$ cat config.mk
export PLATFORM = ihp-sg13g2
export DESIGN_NAME = nn_layer_sequencer
export DESIGN_NICKNAME = d
export VERILOG_FILES = /design/src/rtl/nn_pkg.sv /design/src/rtl/nn_wrap_counter.sv /design/src/rtl/nn_layer_sequencer.sv
export SDC_FILE = /design/constraint.sdc
export NUM_CORES = 1
export LEC_CHECK = 0
export BUFFER_PORTS_ARGS = -buffer_cell sg13g2_buf_4
export CELL_PAD_IN_SITES_DETAIL_PLACEMENT = 2
export CELL_PAD_IN_SITES_GLOBAL_PLACEMENT = 2
export CORE_MARGIN = 18
export CORE_UTILIZATION = 38
export DETAILED_ROUTE_END_ITERATION = 10
export GPL_TIMING_DRIVEN = 0
export PLACE_DENSITY_LB_ADDON = 0.1
export RECOVER_POWER = 25
export SLEW_MARGIN = 5
export SYNTH_ARGS = -nofsm -noshare
export SYNTH_HDL_FRONTEND = slang
export SYNTH_SLANG_ARGS = --single-unit
$ cat constraint.sdc
create_clock -name clk_in -period 1.82 [get_ports clk_in]
set_input_delay 0.273 -clock clk_in [delete_from_list [all_inputs] [get_ports clk_in]]
set_output_delay 0.273 -clock clk_in [all_outputs]
set_load 0.01 [all_outputs]
$ cat src/rtl/nn_pkg.sv
// nn_pkg: shared types, constants and width helpers for the MLP layer sequencer
package nn_pkg;
  localparam int DATA_W = 16;
  localparam int FRAC_W = 8;
  typedef enum logic [2:0] {IDLE, CLR, ACC, DRAIN, WB, DONE} seq_state_e;
  function automatic int cw(input int n);
    return (n < 2) ? 1 : $clog2(n);
  endfunction
  function automatic int max3(input int a, input int b, input int c);
    return (a > b) ? ((a > c) ? a : c) : ((b > c) ? b : c);
  endfunction
endpackage

$ cat src/rtl/nn_wrap_counter.sv
// nn_wrap_counter: up-counter that wraps to zero after reaching limit, flagging the terminal value
module nn_wrap_counter
  import nn_pkg::*;
#(
  parameter int MAX_W = 4
) (
  input  logic             clk_in,
  input  logic             rst_n,
  input  logic             en,
  input  logic             clr,
  input  logic [MAX_W-1:0] limit,
  output logic [MAX_W-1:0] count,
  output logic             last
);
  logic [MAX_W-1:0] count_q, count_d;
  assign count = count_q;
  assign last  = count_q == limit;
  // clear wins over enable; enable at the terminal value wraps to zero
  always_comb count_d = clr ? '0 : en ? (last ? '0 : count_q + MAX_W'(1)) : count_q;
  // count register
  always_ff @(posedge clk_in)
    if (!rst_n) count_q <= '0;
    else count_q <= count_d;
endmodule

$ cat src/rtl/nn_layer_sequencer.sv
// nn_layer_sequencer: neuron-by-neuron controller sharing one MAC across a 2-layer MLP
module nn_layer_sequencer
  import nn_pkg::*;
#(
  parameter int IN_FEATURES  = 11,
  parameter int HIDDEN       = 11,
  parameter int OUT_FEATURES = 1,
  parameter int MAC_LATENCY  = 2,
  localparam int IDX_W    = cw(max3(IN_FEATURES, HIDDEN, OUT_FEATURES) + 1),
  localparam int W_ADDR_W = cw(IN_FEATURES * HIDDEN + HIDDEN * OUT_FEATURES),
  localparam int B_ADDR_W = cw(HIDDEN + OUT_FEATURES)
) (
  input  logic                clk_in,
  input  logic                rst_n,
  input  logic                in_v,
  output logic                in_ready,
  output logic                busy,
  output logic [W_ADDR_W-1:0] w_addr,
  output logic [B_ADDR_W-1:0] b_addr,
  output logic                fbuf_rd_sel,
  output logic [IDX_W-1:0]    fbuf_rd_addr,
  output logic                mac_clr,
  output logic                mac_en,
  output logic                wb_v,
  output logic                wb_sel,
  output logic [IDX_W-1:0]    wb_addr,
  output logic                relu_en,
  output logic                data_out_v
);
  localparam int DR_W = cw(MAC_LATENCY);
  seq_state_e state_q, state_d;
  logic l_q, l_d;
  logic [IDX_W-1:0] j, k, j_lim, k_lim;
  logic [DR_W-1:0] d_cnt, d_lim;
  logic j_last, k_last, d_last, idle;
  logic [W_ADDR_W-1:0] w_addr_q;
  logic [B_ADDR_W-1:0] b_addr_q;
  logic sel_q, wb_sel_q;
  logic [IDX_W-1:0] faddr_q, wb_addr_q;

  assign idle  = state_q == IDLE;
  assign j_lim = IDX_W'(l_q ? OUT_FEATURES - 1 : HIDDEN - 1);
  assign k_lim = IDX_W'(l_q ? HIDDEN - 1 : IN_FEATURES - 1);
  assign d_lim = DR_W'(MAC_LATENCY == 0 ? 0 : MAC_LATENCY - 1);

  nn_wrap_counter #(.MAX_W(IDX_W)) u_j (
    .clk_in(clk_in), .rst_n(rst_n), .en(state_q == WB), .clr(idle),
    .limit(j_lim), .count(j), .last(j_last)
  );
  nn_wrap_counter #(.MAX_W(IDX_W)) u_k (
    .clk_in(clk_in), .rst_n(rst_n), .en(state_q == ACC), .clr(idle),
    .limit(k_lim), .count(k), .last(k_last)
  );
  nn_wrap_counter #(.MAX_W(DR_W)) u_drain (
    .clk_in(clk_in), .rst_n(rst_n), .en(state_q == DRAIN), .clr(idle),
    .limit(d_lim), .count(d_cnt), .last(d_last)
  );

  // phase sequencing: clear, accumulate K_L terms, wait out the MAC pipeline, write back
  always_comb begin
    state_d = state_q;
    case (state_q)
      IDLE:    state_d = in_v ? CLR : IDLE;
      CLR:     state_d = ACC;
      ACC:     state_d = k_last ? ((MAC_LATENCY == 0) ? WB : DRAIN) : ACC;
      DRAIN:   state_d = d_last ? WB : DRAIN;
      WB:      state_d = (j_last && l_q) ? DONE : CLR;
      DONE:    state_d = IDLE;
      default: state_d = IDLE;
    endcase
  end

  // layer flag flips after the last hidden neuron and is cleared whenever idle
  always_comb l_d = idle ? 1'b0 : (state_q == WB && j_last) ? 1'b1 : l_q;

  assign in_ready   = idle;
  assign busy       = ~idle;
  assign mac_clr    = state_q == CLR;
  assign mac_en     = state_q == ACC;
  assign wb_v       = state_q == WB;
  assign relu_en    = wb_v & ~l_q;
  assign data_out_v = state_q == DONE;

  // addresses are driven in their own phase and hold their last value otherwise
  always_comb begin
    b_addr       = mac_clr ? B_ADDR_W'(l_q ? HIDDEN : 0) + B_ADDR_W'(j) : b_addr_q;
    w_addr       = mac_en ? W_ADDR_W'(l_q ? IN_FEATURES * HIDDEN : 0)
                   + W_ADDR_W'(j) * W_ADDR_W'(l_q ? HIDDEN : IN_FEATURES) + W_ADDR_W'(k) : w_addr_q;
    fbuf_rd_sel  = mac_en ? l_q : sel_q;
    fbuf_rd_addr = mac_en ? k : faddr_q;
    wb_sel       = wb_v ? l_q : wb_sel_q;
    wb_addr      = wb_v ? j : wb_addr_q;
  end

  // state, layer and address-hold registers
  always_ff @(posedge clk_in)
    if (!rst_n) begin
      state_q   <= IDLE;
      l_q       <= 1'b0;
      w_addr_q  <= '0;
      b_addr_q  <= '0;
      sel_q     <= 1'b0;
      faddr_q   <= '0;
      wb_sel_q  <= 1'b0;
      wb_addr_q <= '0;
    end else begin
      state_q   <= state_d;
      l_q       <= l_d;
      w_addr_q  <= w_addr;
      b_addr_q  <= b_addr;
      sel_q     <= fbuf_rd_sel;
      faddr_q   <= fbuf_rd_addr;
      wb_sel_q  <= wb_sel;
      wb_addr_q <= wb_addr;
    end

  // the drain counter never runs past its terminal value
  a_drain_bound: assert property (@(posedge clk_in) disable iff (!rst_n)
    (state_q != DRAIN) || (d_cnt <= d_lim));
endmodule

-- After elaboration in Yosys (flattened, before gate mapping)
Index checks and enable logic that the tools add are counted.
- register bits after elaboration: 35
- bits of input ports: 3
- output and inout port bits: 29
- logic and storage cells: 50
- add/subtract/negate cells: 6
- $mul: 1
- eq/ne operators: 7
- muxes and demuxes: 17
- bitwise operators: 4
- reductions and logical operators: 4
- operator list (kind ; number):
    two-way mux 4 bit ; 7
    case mux 3 bit (5 select lines) ; 1
    adder 4 x 1 -> 4 bit, second input constant ; 2
    adder 7 x 8 -> 8 bit ; 1
    adder 8 x 4 -> 8 bit ; 1
    multiplier 4 x 4 -> 8 bit, second input constant ; 1
    two-way mux 8 bit ; 1
    two-way mux 7 bit ; 1
    equality test 3 x 2 -> 1 bit, second input constant ; 2
    equality test 3 bit, second input constant ; 2
    two-way mux 3 bit ; 2
    two-way mux 1 bit ; 5
    adder 4 bit ; 1
    equality test 4 bit ; 1
    equality test 4 bit, second input constant ; 1
    equality test 3 x 1 -> 1 bit, second input constant ; 1
    zero test 3 bit ; 1
    NOT 1 bit ; 3
    logical AND 1 bit ; 2
    OR reduction 2 bit ; 1
    adder 1 bit, second input constant ; 1
    bitwise AND 1 bit ; 1

-- Longest topological paths before layout
Gate-level depths: netlist of the first run.
- depth in word-level cells: 5
- depth in mapped cells: 11

-- Cells and area by module
A second synthesis of the first run with hierarchy kept.
- cells, all modules: 327
- area total of the unflattened synthesis: 4581.1 um2
- by module, submodules not included (module ; instances ; cells each ; area each (um2)):
    nn_layer_sequencer ; 1 ; 264 ; 3566.8
    nn_wrap_counter at u_j ... ; 2 ; 28 ; 451.8
    nn_wrap_counter at u_drain ; 1 ; 7 ; 110.7

-- Least setup slack after synthesis of the first run
OpenSTA, ideal clock, no wires.
- kind: register to output
- start: register u_j.count_q[1], in the netlist u_j.count[1]
- end: output port w_addr[6]
- data arrival time: 1.326 ns
- required time: 1.547 ns
- path slack: 0.221 ns
- stages on the path, launching flop included: 11
- cells stage by stage: dfrbpq_1 buf_2 buf_1 nand2_1 o21ai_1 a21oi_1 a22oi_1 buf_1 nand3b_1 nand3_1 nor4_1
- cells in the longest elaborated chain, start to end: 4
- ends and longest elaborated chain (item ; RTL line ; text):
    start, declared ; nn_wrap_counter.sv:15 ; logic [MAX_W-1:0] count_q, count_d;
    start signal, assigned ; nn_wrap_counter.sv:23 ; else count_q <= count_d;
    multiplier 4 x 4 -> 8 bit ; nn_layer_sequencer.sv:88 ; + W_ADDR_W'(j) * W_ADDR_W'(l_q ? HIDDEN : IN_FEATURES) + W_ADDR_W'(k) : w_addr_q;
    adder 7 x 8 -> 8 bit ; nn_layer_sequencer.sv:88 ;
    adder 8 x 4 -> 8 bit ; nn_layer_sequencer.sv:88 ;
    two-way mux 8 bit ; nn_layer_sequencer.sv:87 ; w_addr = mac_en ? W_ADDR_W'(l_q ? IN_FEATURES * HIDDEN : 0)
    end, declared ; nn_layer_sequencer.sv:18 ; output logic [W_ADDR_W-1:0] w_addr,
Every way passes these cells.

-- Final worst setup path of the first run
- start: register u_j.count_q[0], in the netlist u_j.count[0]
- end: output port w_addr[7]
Same word-level chain as after synthesis.

==> out/qor.txt, run 1 <==
Core footprint = 0.0115 mm2
CTS max path bufs = 2
DR WL Metal4 = 1300 um
Static leakage power = 354 nW
Slew HR = 79.0%
Yosys reg bits = 35
CP top delay family = XOR/XNOR gates
Total CTS buffers = 9
Hold-fix buffers, CTS = 0
CP most frequent cell = xor2_1
Length of routed Metal3 wiring = 6640 um
Antenna violations before repair = 0
Crit end category = output port
DP Wirelength = 9200 um
Antenna diode count = 0
Final WS setup = -0.499 ns
Critical Path AT = 2.05 ns
Row cnt = 28
CTS sink count = 35
Grt Metal2 use = 25.9%
Post-Place Cells = 409
FILL cells = 728
DR vias/cell = 6.38
Clk root buf = buf_4
Die ar. = 0.0211 mm2
R2R Setup Slk = -0.38 ns
PD cells = 249 mW/mm2
Max-Cap Viols = 0
First DRT Iteration DRCs = 269
Max-fanout violation count = 0
Synthesized area = 0.00452 mm2
Synth top cells by count = 41 x nor2_1, 37 x nand2_1, 35 x dfrbpq_1, 30 x o21ai_1, 23 x and2_1
Sequential-to-total area share from yosys stat = 37.9%
RSZ-0062 raised after global routing = yes
Largest net degree at the start of global routing = 9
R2R Path End = w_addr_q[6]$_SDFF_PN0_
Failing checks = setup timing
Worst VDD drop = 5.34 mV
Layer carrying the most global-route usage = Metal2
Tightest Hold Check Type = reg -> reg
Fmax = 431 MHz
Share of cells above drive strength 1 = 20.0%
Pre-CTS worst setup slack = -0.424 ns
Area post-placement = 0.00534 mm2
Critical Path Source Type = flip-flop
Wl on Metal2 = 9700 um
Area share of the largest cell type after synthesis = 37.9%
DRC = 0
Synth Flop Type = dfrbpq_1
Final hold viol count = 0
Initial DRT Pass Iterations = 4
Tot GR Track Use = 9.37%
Min-delay src = w_addr_q[5]$_SDFF_PN0_
Via count of the first global-routing pass = 3,025
Cell area after layout = 0.00641 mm2
Area leader, netlist = dfrbpq_1
Distinct cells, synth = 30
Fin Clk Skew = 0.00469 ns
Global Route Metal4 Usage = 0.371%
Fin util = 55.8%
Hold Path End = w_addr_q[5]$_SDFF_PN0_
FF-to-FF path depth = 17
Die Ht = 145 um
Max Fanout on Critical Path = 7
Status = complete, but fails checks
Syn_area_per_cell = 13.8 um2
Most common cell in the netlist = nor2_1
R2r startpoint = l_q$_SDFFE_PP0P_
Drt total wl = 17,600 um
Grt ovf = 0
Critical path class = reg -> out
Clk Latency, worst-skew pair = 0.24 ns
Global-route wire length before repair = 22,100 um
Nets = 489
Layout area overhead = 41.7%
CTS HTree Levels = 3
Well Taps = 0
Post-Synthesis Cells = 327
I/O Buffers = 30
Final setup fails = 15
Ys Warns = 1
Dominant cells by area after synthesis = dfrbpq_1 38%, xnor2_1 6.7%, nor2_1 6.6%
Slowest cell on crit path = xor2_1
Hold path cells = 2
Final Cycle Share = 127%
DR vias = 3,118
Post-Layout Cell Count = 489
Worst-margin pin slew = 0.526 ns
Worst path bufs/invs = 4
CP max stage delay = 0.23 ns
Routed WL per cell = 36.1 um
GP Congestion = 0.471
GR Util Metal3 = 12.9%
Ports = 32
Fin. max-slew vios = 0
Antenna Violating Nets Remaining = 0
Worst path required time = 1.55 ns
Initial core utilization = 39.4%
Reg clk slew, reported paths = 0.04 ns
Crit path cell chain = buf_8 -> buf_16 -> xor2_1 -> xnor2_1 -> buf_1 -> xor2_1 -> nand2_1 -> a221oi_1 -> mux2_1 -> and3_1 -> buf_4
CTS tree = built
Die width = 145 um
Fin crit period = 2.32 ns
## cells by family after synthesis
logic type,count (synthesis),synth area share (%)
DFF,35,37.9
xor gates and xnor gates,27,8.66
and+or+nand+nor,157,29.4
other,1,0.160
muxes,8,3.21
AOI/OAI and AO/OA,62,13.8
buffers and inverters,37,6.90
## how the worst max path moves through the flow
| stage | startpoint | to | depth (start not counted) |
|---|---|---|---|
| 6_report | u_j.count[0]$_SDFFE_PP0P_ | w_addr[7] | 11 |
| 5_1_grt | u_j.count[0]$_SDFFE_PP0P_ | w_addr[7] | 11 |
| 4_1_cts | u_j.count[0]$_SDFFE_PP0P_ | w_addr[7] | 10 |
| 3_5_place_dp | u_j.count[2]$_SDFFE_PP0P_ | w_addr[7] | 11 |
| 3_3_place_gp | u_j.count[1]$_SDFFE_PP0P_ | w_addr[6] | 11 |
| 2_1_floorplan | u_j.count[1]$_SDFFE_PP0P_ | w_addr[6] | 10 |
## flip-flops by register name, summed over array words and instances, names as in the netlist, 3 cells and up
register	cells
w_addr_q	8
b_addr_q	4
faddr_q	4
u_j.count	4
u_k.count	4
wb_addr_q	4
state_q	3
## per-layer routing
| metal | part of all wire, % | vias to the layer above |
|---|---|---|
| Metal1 | - | 1396 |
| Metal2 | 55 | 1580 |
| Metal3 | 38 | 142 |
| Metal4 | 7.4 | 0 |
| Metal5 | 0 | - |
## stage by stage
stage	hold WS [ns]	TNS (ns)	power (mW)
global placement	0.285	-0.322	1.17
global route	0.364	-6.05	1.65
detailed placement	0.303	-1.96	1.18
finish	0.346	-3.29	1.60
CTS	0.317	-1.11	1.58
floorplan	0.272	0	1.13
## worst register-to-register path, stage by stage (launching register included)
cell	delay, ns
dfrbpq_2	0.24
buf_2	0.13
nand3b_1	0.10
nor2_1	0.08
or3_1	0.16
a221oi_1	0.15
xnor2_1	0.21
nand3b_1	0.11
nand3_1	0.18
buf_2	0.13
buf_2	0.08
buf_1	0.07
buf_1	0.07
buf_1	0.07
buf_1	0.07
buf_1	0.06
buf_2	0.07
nor4_2	0.08
## final cells by class
class                   count  area, um2  area share (%)
plain buffers              20        272            4.25
clock buffers               9        131            2.04
clock inverters             5       27.2           0.425
inverters                  15       88.9            1.39
multi-input cells         254       2580            40.2
flip-flops and latches     35       1730            26.9
tie cells                  35        254            3.96
repair buffers            116       1330            20.8
## layout by cell type, fill, tap and decap left out, types with 9 or more instances in the layout
cell      synthesis  layout
buf_8             3       9
nor2b_1          10       9
nand2_1          37      33
buf_2             7      15
inv_1            14      18
dfrbpq_1         35      29
nand3_1          12      12
buf_4             1      43
o21ai_1          30      30
buf_1            11      72
nor2_1           41      40
xnor2_1          21      21
a21oi_1          15      11
tiehi             1      35
and2_1           23      21
## what timing repair did
action | in CTS | in global routing
setup buffers | 44 | 27
gates resized for setup | 66 | 15
endpoints found under the setup margin | 16 | 16
pin swaps | 32 | 21
## where the power goes
part	total (mW)	switching [mW]	internal, mW
registers	1.06	0.00458	1.05
clock network	0.404	0.214	0.190
logic	0.139	0.0862	0.0524
Power figures use the tool's default switching activity.
==> inputs of run 2 (changes only) <==
==> constraint.sdc (replaced) <==
create_clock -name clk_in -period 2.45 [get_ports clk_in]
set_input_delay 0.3675 -clock clk_in [delete_from_list [all_inputs] [get_ports clk_in]]
set_output_delay 0.3675 -clock clk_in [all_outputs]
set_load 0.01 [all_outputs]
==> run 2 against run 1 <==
  * The flow now finishes without violations
  * Global-route usage is 1.7 points lower
  * Routed wire length is 34% lower
  * Count of clock-buffer cells in the layout stayed put
  * Register-to-register slack better by 1.0 ns
  * Hold slack worse by 0.038 ns
  * Sequential power is 26% lower
  * Flip-flop and latch count stayed put
  * Critical path depth is 1 lower
  * Non-clock buffer count is 54 lower
  * Critical path type unchanged
  * Critical endpoint is now w_addr[6]
  * Largest power group unchanged
==> out/qor.txt, run 2 (synthesis results as in run 1) <==
Fin. max-slew vios = 0
Fin Clk Skew = 0.00676 ns
Die Ht = 145 um
Antenna violations before repair = 0
Critical path startpoint = u_j.count[0]$_SDFFE_PP0P_
Drt total wl = 11,600 um
Fmax = 429 MHz
CP most frequent cell = nand2_1
Worst path required time = 2.08 ns
Commonest cells after routing, fill and taps aside = 41 x nor2_1, 41 x buf_4, 36 x nand2_1, 35 x tiehi, 34 x dfrbpq_1
Clk Latency, worst-skew pair = 0.23 ns
Fin crit period = 2.33 ns
Row cnt = 28
Total CTS buffers = 9
Slew HR = 80.9%
Status = complete, no violations
Share of cells above drive strength 1 = 16.1%
PD cells = 205 mW/mm2
DR vias/cell = 5.69
Core footprint = 0.0115 mm2
Hold-fix buffers, CTS = 0
Cell area after layout = 0.00565 mm2
Critical Path Source Type = flip-flop
Max FFs per register = 8
Largest Register = w_addr_q
Via count of the first global-routing pass = 2,704
R2r startpoint = u_j.count[0]$_SDFFE_PP0P_
Grt ovf = 0
DR vias = 2,473
Antenna Violating Nets Remaining = 0
Die ar. = 0.0211 mm2
DP Wirelength = 9200 um
CP max stage delay = 0.31 ns
Area post-placement = 0.00534 mm2
Slowest cell on crit path = a221oi_1
DR WL Metal4 = 113 um
Static leakage power = 379 nW
Max-fanout violation count = 0
Nets = 435
Global-route wire length before repair = 18,300 um
Antenna diode count = 0
Largest net degree at the start of global routing = 9
Max-Cap Viols = 0
Initial DRT Pass Iterations = 4
CTS max path bufs = 2
Final setup fails = 0
CTS HTree Levels = 3
Crit path cell chain = buf_8 -> buf_2 -> nand2_1 -> a21o_1 -> a221oi_1 -> and2_1 -> nand2_1 -> a21oi_1 -> nor4_2 -> buf_4
Ports = 32
Max Fanout on Critical Path = 8
Routed WL per cell = 26.7 um
Clk root buf = buf_4
Final hold viol count = 0
DRC = 0
Wl on Metal2 = 6450 um
Well Taps = 0
Total power = 1.16 mW
Length of routed Metal3 wiring = 5050 um
I/O Buffers = 30
Final Cycle Share = 95.1%
GP Congestion = 0.471
FILL cells = 785
Reg clk slew, reported paths = 0.04 ns
Tightest Hold Check Type = reg -> reg
Hold slack = 0.308 ns
Crit end category = output port
Worst-margin pin slew = 0.479 ns
Layout area overhead = 24.9%
Critical path class = reg -> out
CTS sink count = 35
Min-delay src = w_addr_q[5]$_SDFF_PN0_
Initial core utilization = 39.4%
Tot GR Track Use = 7.67%
Die width = 145 um
Critical Path AT = 1.96 ns
CTS tree = built
Worst VDD drop = 2.06 mV
First DRT Iteration DRCs = 130
-- run 2: critical path, delay by kind of cell (launching register included) --
kind | cells | cell delay, ns
buffers and inverters | 3 | 0.30
AOI/OAI and AO/OA | 3 | 0.64
and+or+nand+nor | 4 | 0.59
DFF | 1 | 0.21
-- run 2: area by class of cell --
type / count / area, um2 / share of cell area, %
Multi-Input combinational cell: 254 / 2520 / 44.6
Sequential cell: 35 / 1720 / 30.4
Timing Repair Buffer: 60 / 688 / 12.2
Tie cell: 35 / 254 / 4.50
Buffer: 22 / 229 / 4.05
Clock buffer: 9 / 131 / 2.31
Inverter: 15 / 83.5 / 1.48
Clock inverter: 5 / 27.2 / 0.482
-- run 2: final timing paths --
path / cells past startpoint / to / slack [ns]
min reg2reg: 2 / w_addr_q[5]$_SDFF_PN0_ / 0.31
max: 10 / w_addr[6] / 0.12
max reg2reg: 10 / w_addr_q[6]$_SDFF_PN0_ / 0.63
min: 2 / w_addr_q[5]$_SDFF_PN0_ / 0.31
-- run 2: repair_timing --
action | CTS | global route
setup buffers | 3 | 9
pin swaps | 2 | 7
cloned | 0 | 0
endpoints found under the setup margin | 3 | 4
resized for setup | 6 | 14
-- run 2: layer usage --
| layer | up-vias | global-route usage [%] | share of wire, % |
|---|---|---|---|
| Metal5 | - | 0 | 0 |
| Metal2 | 1151 | 19.7 | 56 |
| Metal1 | 1292 | - | - |
| Metal4 | 0 | 0 | 0.97 |
| Metal3 | 30 | 11.9 | 43 |
-- run 2: power by group --
group,switching (mW),internal [mW],total [mW]
Sequential,0.00299,0.781,0.784
Clock,0.149,0.141,0.290
Combinational,0.0513,0.0305,0.0819
-- run 2: stage by stage --
stage	util (%)	instances	setup slack [ns]	TNS, ns
floorplan	-	361	0.757	0
global placement	45.3	391	0.403	0
detailed placement	46.5	409	0.111	0
CTS	48.2	426	0.00245	0
global route	49.2	435	-0.0526	-0.0833
finish	49.2	435	0.120	0
==> inputs of run 3 (changes only) <==
--- a/config.mk
+++ b/config.mk
@@ -8,10 +8,10 @@
 export BUFFER_PORTS_ARGS = -buffer_cell sg13g2_buf_4
 export CELL_PAD_IN_SITES_DETAIL_PLACEMENT = 2
 export CELL_PAD_IN_SITES_GLOBAL_PLACEMENT = 2
+export CORE_ASPECT_RATIO = 0.6
 export CORE_MARGIN = 18
 export CORE_UTILIZATION = 38
 export DETAILED_ROUTE_END_ITERATION = 10
-export GPL_TIMING_DRIVEN = 0
 export PLACE_DENSITY_LB_ADDON = 0.1
 export RECOVER_POWER = 25
 export SLEW_MARGIN = 5
==> run 3 against run 2 <==
  * Sequential power about the same
  * First-iteration DRC count is 28% lower
  * Count of clock-buffer cells in the layout unchanged
  * Largest cell class unchanged
  * Non-clock buffer count down 17
  * Critical endpoint is now w_addr[7]
  * Cell area decreased by 3.1%
  * Clock skew down 0.0043 ns
==> out/qor.txt, run 3 (synthesis results as in run 1) <==
Die width = 177 um
Drt total wl = 10,400 um
Via count of the first global-routing pass = 2,611
R2R Setup Slk = 0.66 ns
Crit end category = output port
GP Congestion = 0.478
Layout area overhead = 21.0%
Ports = 32
Hold slack = 0.306 ns
Post-Place Cells = 398
Commonest cells after routing, fill and taps aside = 41 x nor2_1, 37 x nand2_1, 35 x dfrbpq_1, 35 x tiehi, 33 x buf_1
FILL cells = 794
Status = complete, no violations
Pre-CTS worst setup slack = 0.329 ns
Max-fanout violation count = 0
Final hold viol count = 0
Critical Path AT = 1.90 ns
Grt ovf = 0
Grt Metal2 use = 17.0%
Hold path cells = 2
FF-to-FF path depth = 9
Cell area after layout = 0.00547 mm2
Row cnt = 22
DP Wirelength = 8280 um
PD cells = 241 mW/mm2
Fin util = 47.0%
Layer carrying the most global-route usage = Metal2
Share of cells above drive strength 1 = 9.57%
Antenna violations before repair = 0
Hold Path End = w_addr_q[5]$_SDFF_PN0_
Final setup fails = 0
Fin. max-slew vios = 0
Hold-fix buffers, CTS = 0
Tightest Hold Check Type = reg -> reg
Die Ht = 121 um
Fmax = 441 MHz
CTS sink count = 35
CTS tree = built
Clk Latency, worst-skew pair = 0.17 ns
Core footprint = 0.0117 mm2
Reg clk slew, reported paths = 0.03 ns
Routed WL per cell = 24.8 um
DR vias/cell = 5.62
I/O Buffers = 31
Final WS setup = 0.184 ns
Max-Cap Viols = 0
DR vias = 2,349
Die ar. = 0.0213 mm2
Total CTS buffers = 9
Worst path required time = 2.08 ns
Antenna Violating Nets Remaining = 0
Largest Register = w_addr_q
R2r startpoint = u_j.count[1]$_SDFFE_PP0P_
Min-delay src = w_addr_q[5]$_SDFF_PN0_
R2R Path End = w_addr_q[7]$_SDFF_PN0_
GR Util Metal3 = 11.7%
Post-Layout Cell Count = 418
Initial core utilization = 38.8%
Max Fanout on Critical Path = 8
CTS HTree Levels = 3
Worst VDD drop = 4.21 mV
Critical Path Source Type = flip-flop
Area post-placement = 0.00520 mm2
Static leakage power = 399 nW
First DRT Iteration DRCs = 94
CTS max path bufs = 2
Commonest non-fill, non-tap cell in the layout = nor2_1
Slew HR = 78.2%
Global Route Metal4 Usage = 0%
Worst-margin pin slew = 0.547 ns
Fin crit period = 2.27 ns
Global-route wire length before repair = 16,800 um
Tot GR Track Use = 7.01%
Antenna diode count = 0
Well Taps = 0
Fin Clk Skew = 0.00247 ns
Critical path class = reg -> out
Largest net degree at the start of global routing = 9
Max FFs per register = 8
Nets = 418
Clk root buf = buf_8
Final Cycle Share = 92.5%
Initial DRT Pass Iterations = 4
DRC = 0
## run 3: cell types whose count changed in the layout (fill, tap and decap cells not counted), sizes merged
cell	delta
buf	-18
dlygate4sd2	+1
## run 3: where the power goes
| part | internal (mW) | switching, mW | total [mW] |
|---|---|---|---|
| registers | 0.784 | 0.00303 | 0.787 |
| logic | 0.0275 | 0.0463 | 0.0739 |
| clock network | 0.276 | 0.181 | 0.457 |
## run 3: worst max-delay path by stage
stage	start	end	slack (ns)	depth (start not counted)
3_3_place_gp	u_j.count[0]$_SDFFE_PP0P_	w_addr[6]	0.43	9
6_report	u_j.count[1]$_SDFFE_PP0P_	w_addr[7]	0.18	10
5_1_grt	u_j.count[1]$_SDFFE_PP0P_	w_addr[7]	-0.01	10
3_5_place_dp	l_q$_SDFFE_PP0P_	w_addr[7]	0.33	11
4_1_cts	l_q$_SDFFE_PP0P_	w_addr[7]	0.12	11
2_1_floorplan	u_j.count[1]$_SDFFE_PP0P_	w_addr[6]	0.76	10
## run 3: critical path, stage by stage (launching register included)
cell      delay (ns)
dfrbpq_1        0.26
buf_1           0.18
xnor2_1         0.20
nand3_1         0.13
nand3_1         0.09
a21o_1          0.18
a21oi_1         0.14
nor3_1          0.18
or3_1           0.14
and3_1          0.11
buf_4           0.09
## run 3: through the flow
stage | setup TNS [ns] | power [mW]
floorplan | 0 | 0.836
global placement | 0 | 0.868
detailed placement | 0 | 0.870
CTS | 0 | 1.33
global route | -0.0144 | 1.36
finish | 0 | 1.32
## run 3: repair_timing
item	in CTS	in global routing
endpoints found under the hold margin	0	0
setup buffers	0	6
resized for setup	0	0
setup endpoints to repair	0	2
## run 3: per-layer routing
metal	wire [um]	up-vias
Metal1	-	1259
Metal5	0	-
Metal4	65	0
Metal2	5340	1068
Metal3	4980	22
## run 3: layout make-up
type                            count  area (um2)  area share, %
Multi-Input combinational cell    254        2490           45.5
Sequential cell                    35        1710           31.3
Timing Repair Buffer               65         693           12.7
Tie cell                           35         254           4.64
Clock buffer                        9         212           3.88
Inverter                           15        83.5           1.52
Clock inverter                      5        27.2          0.497
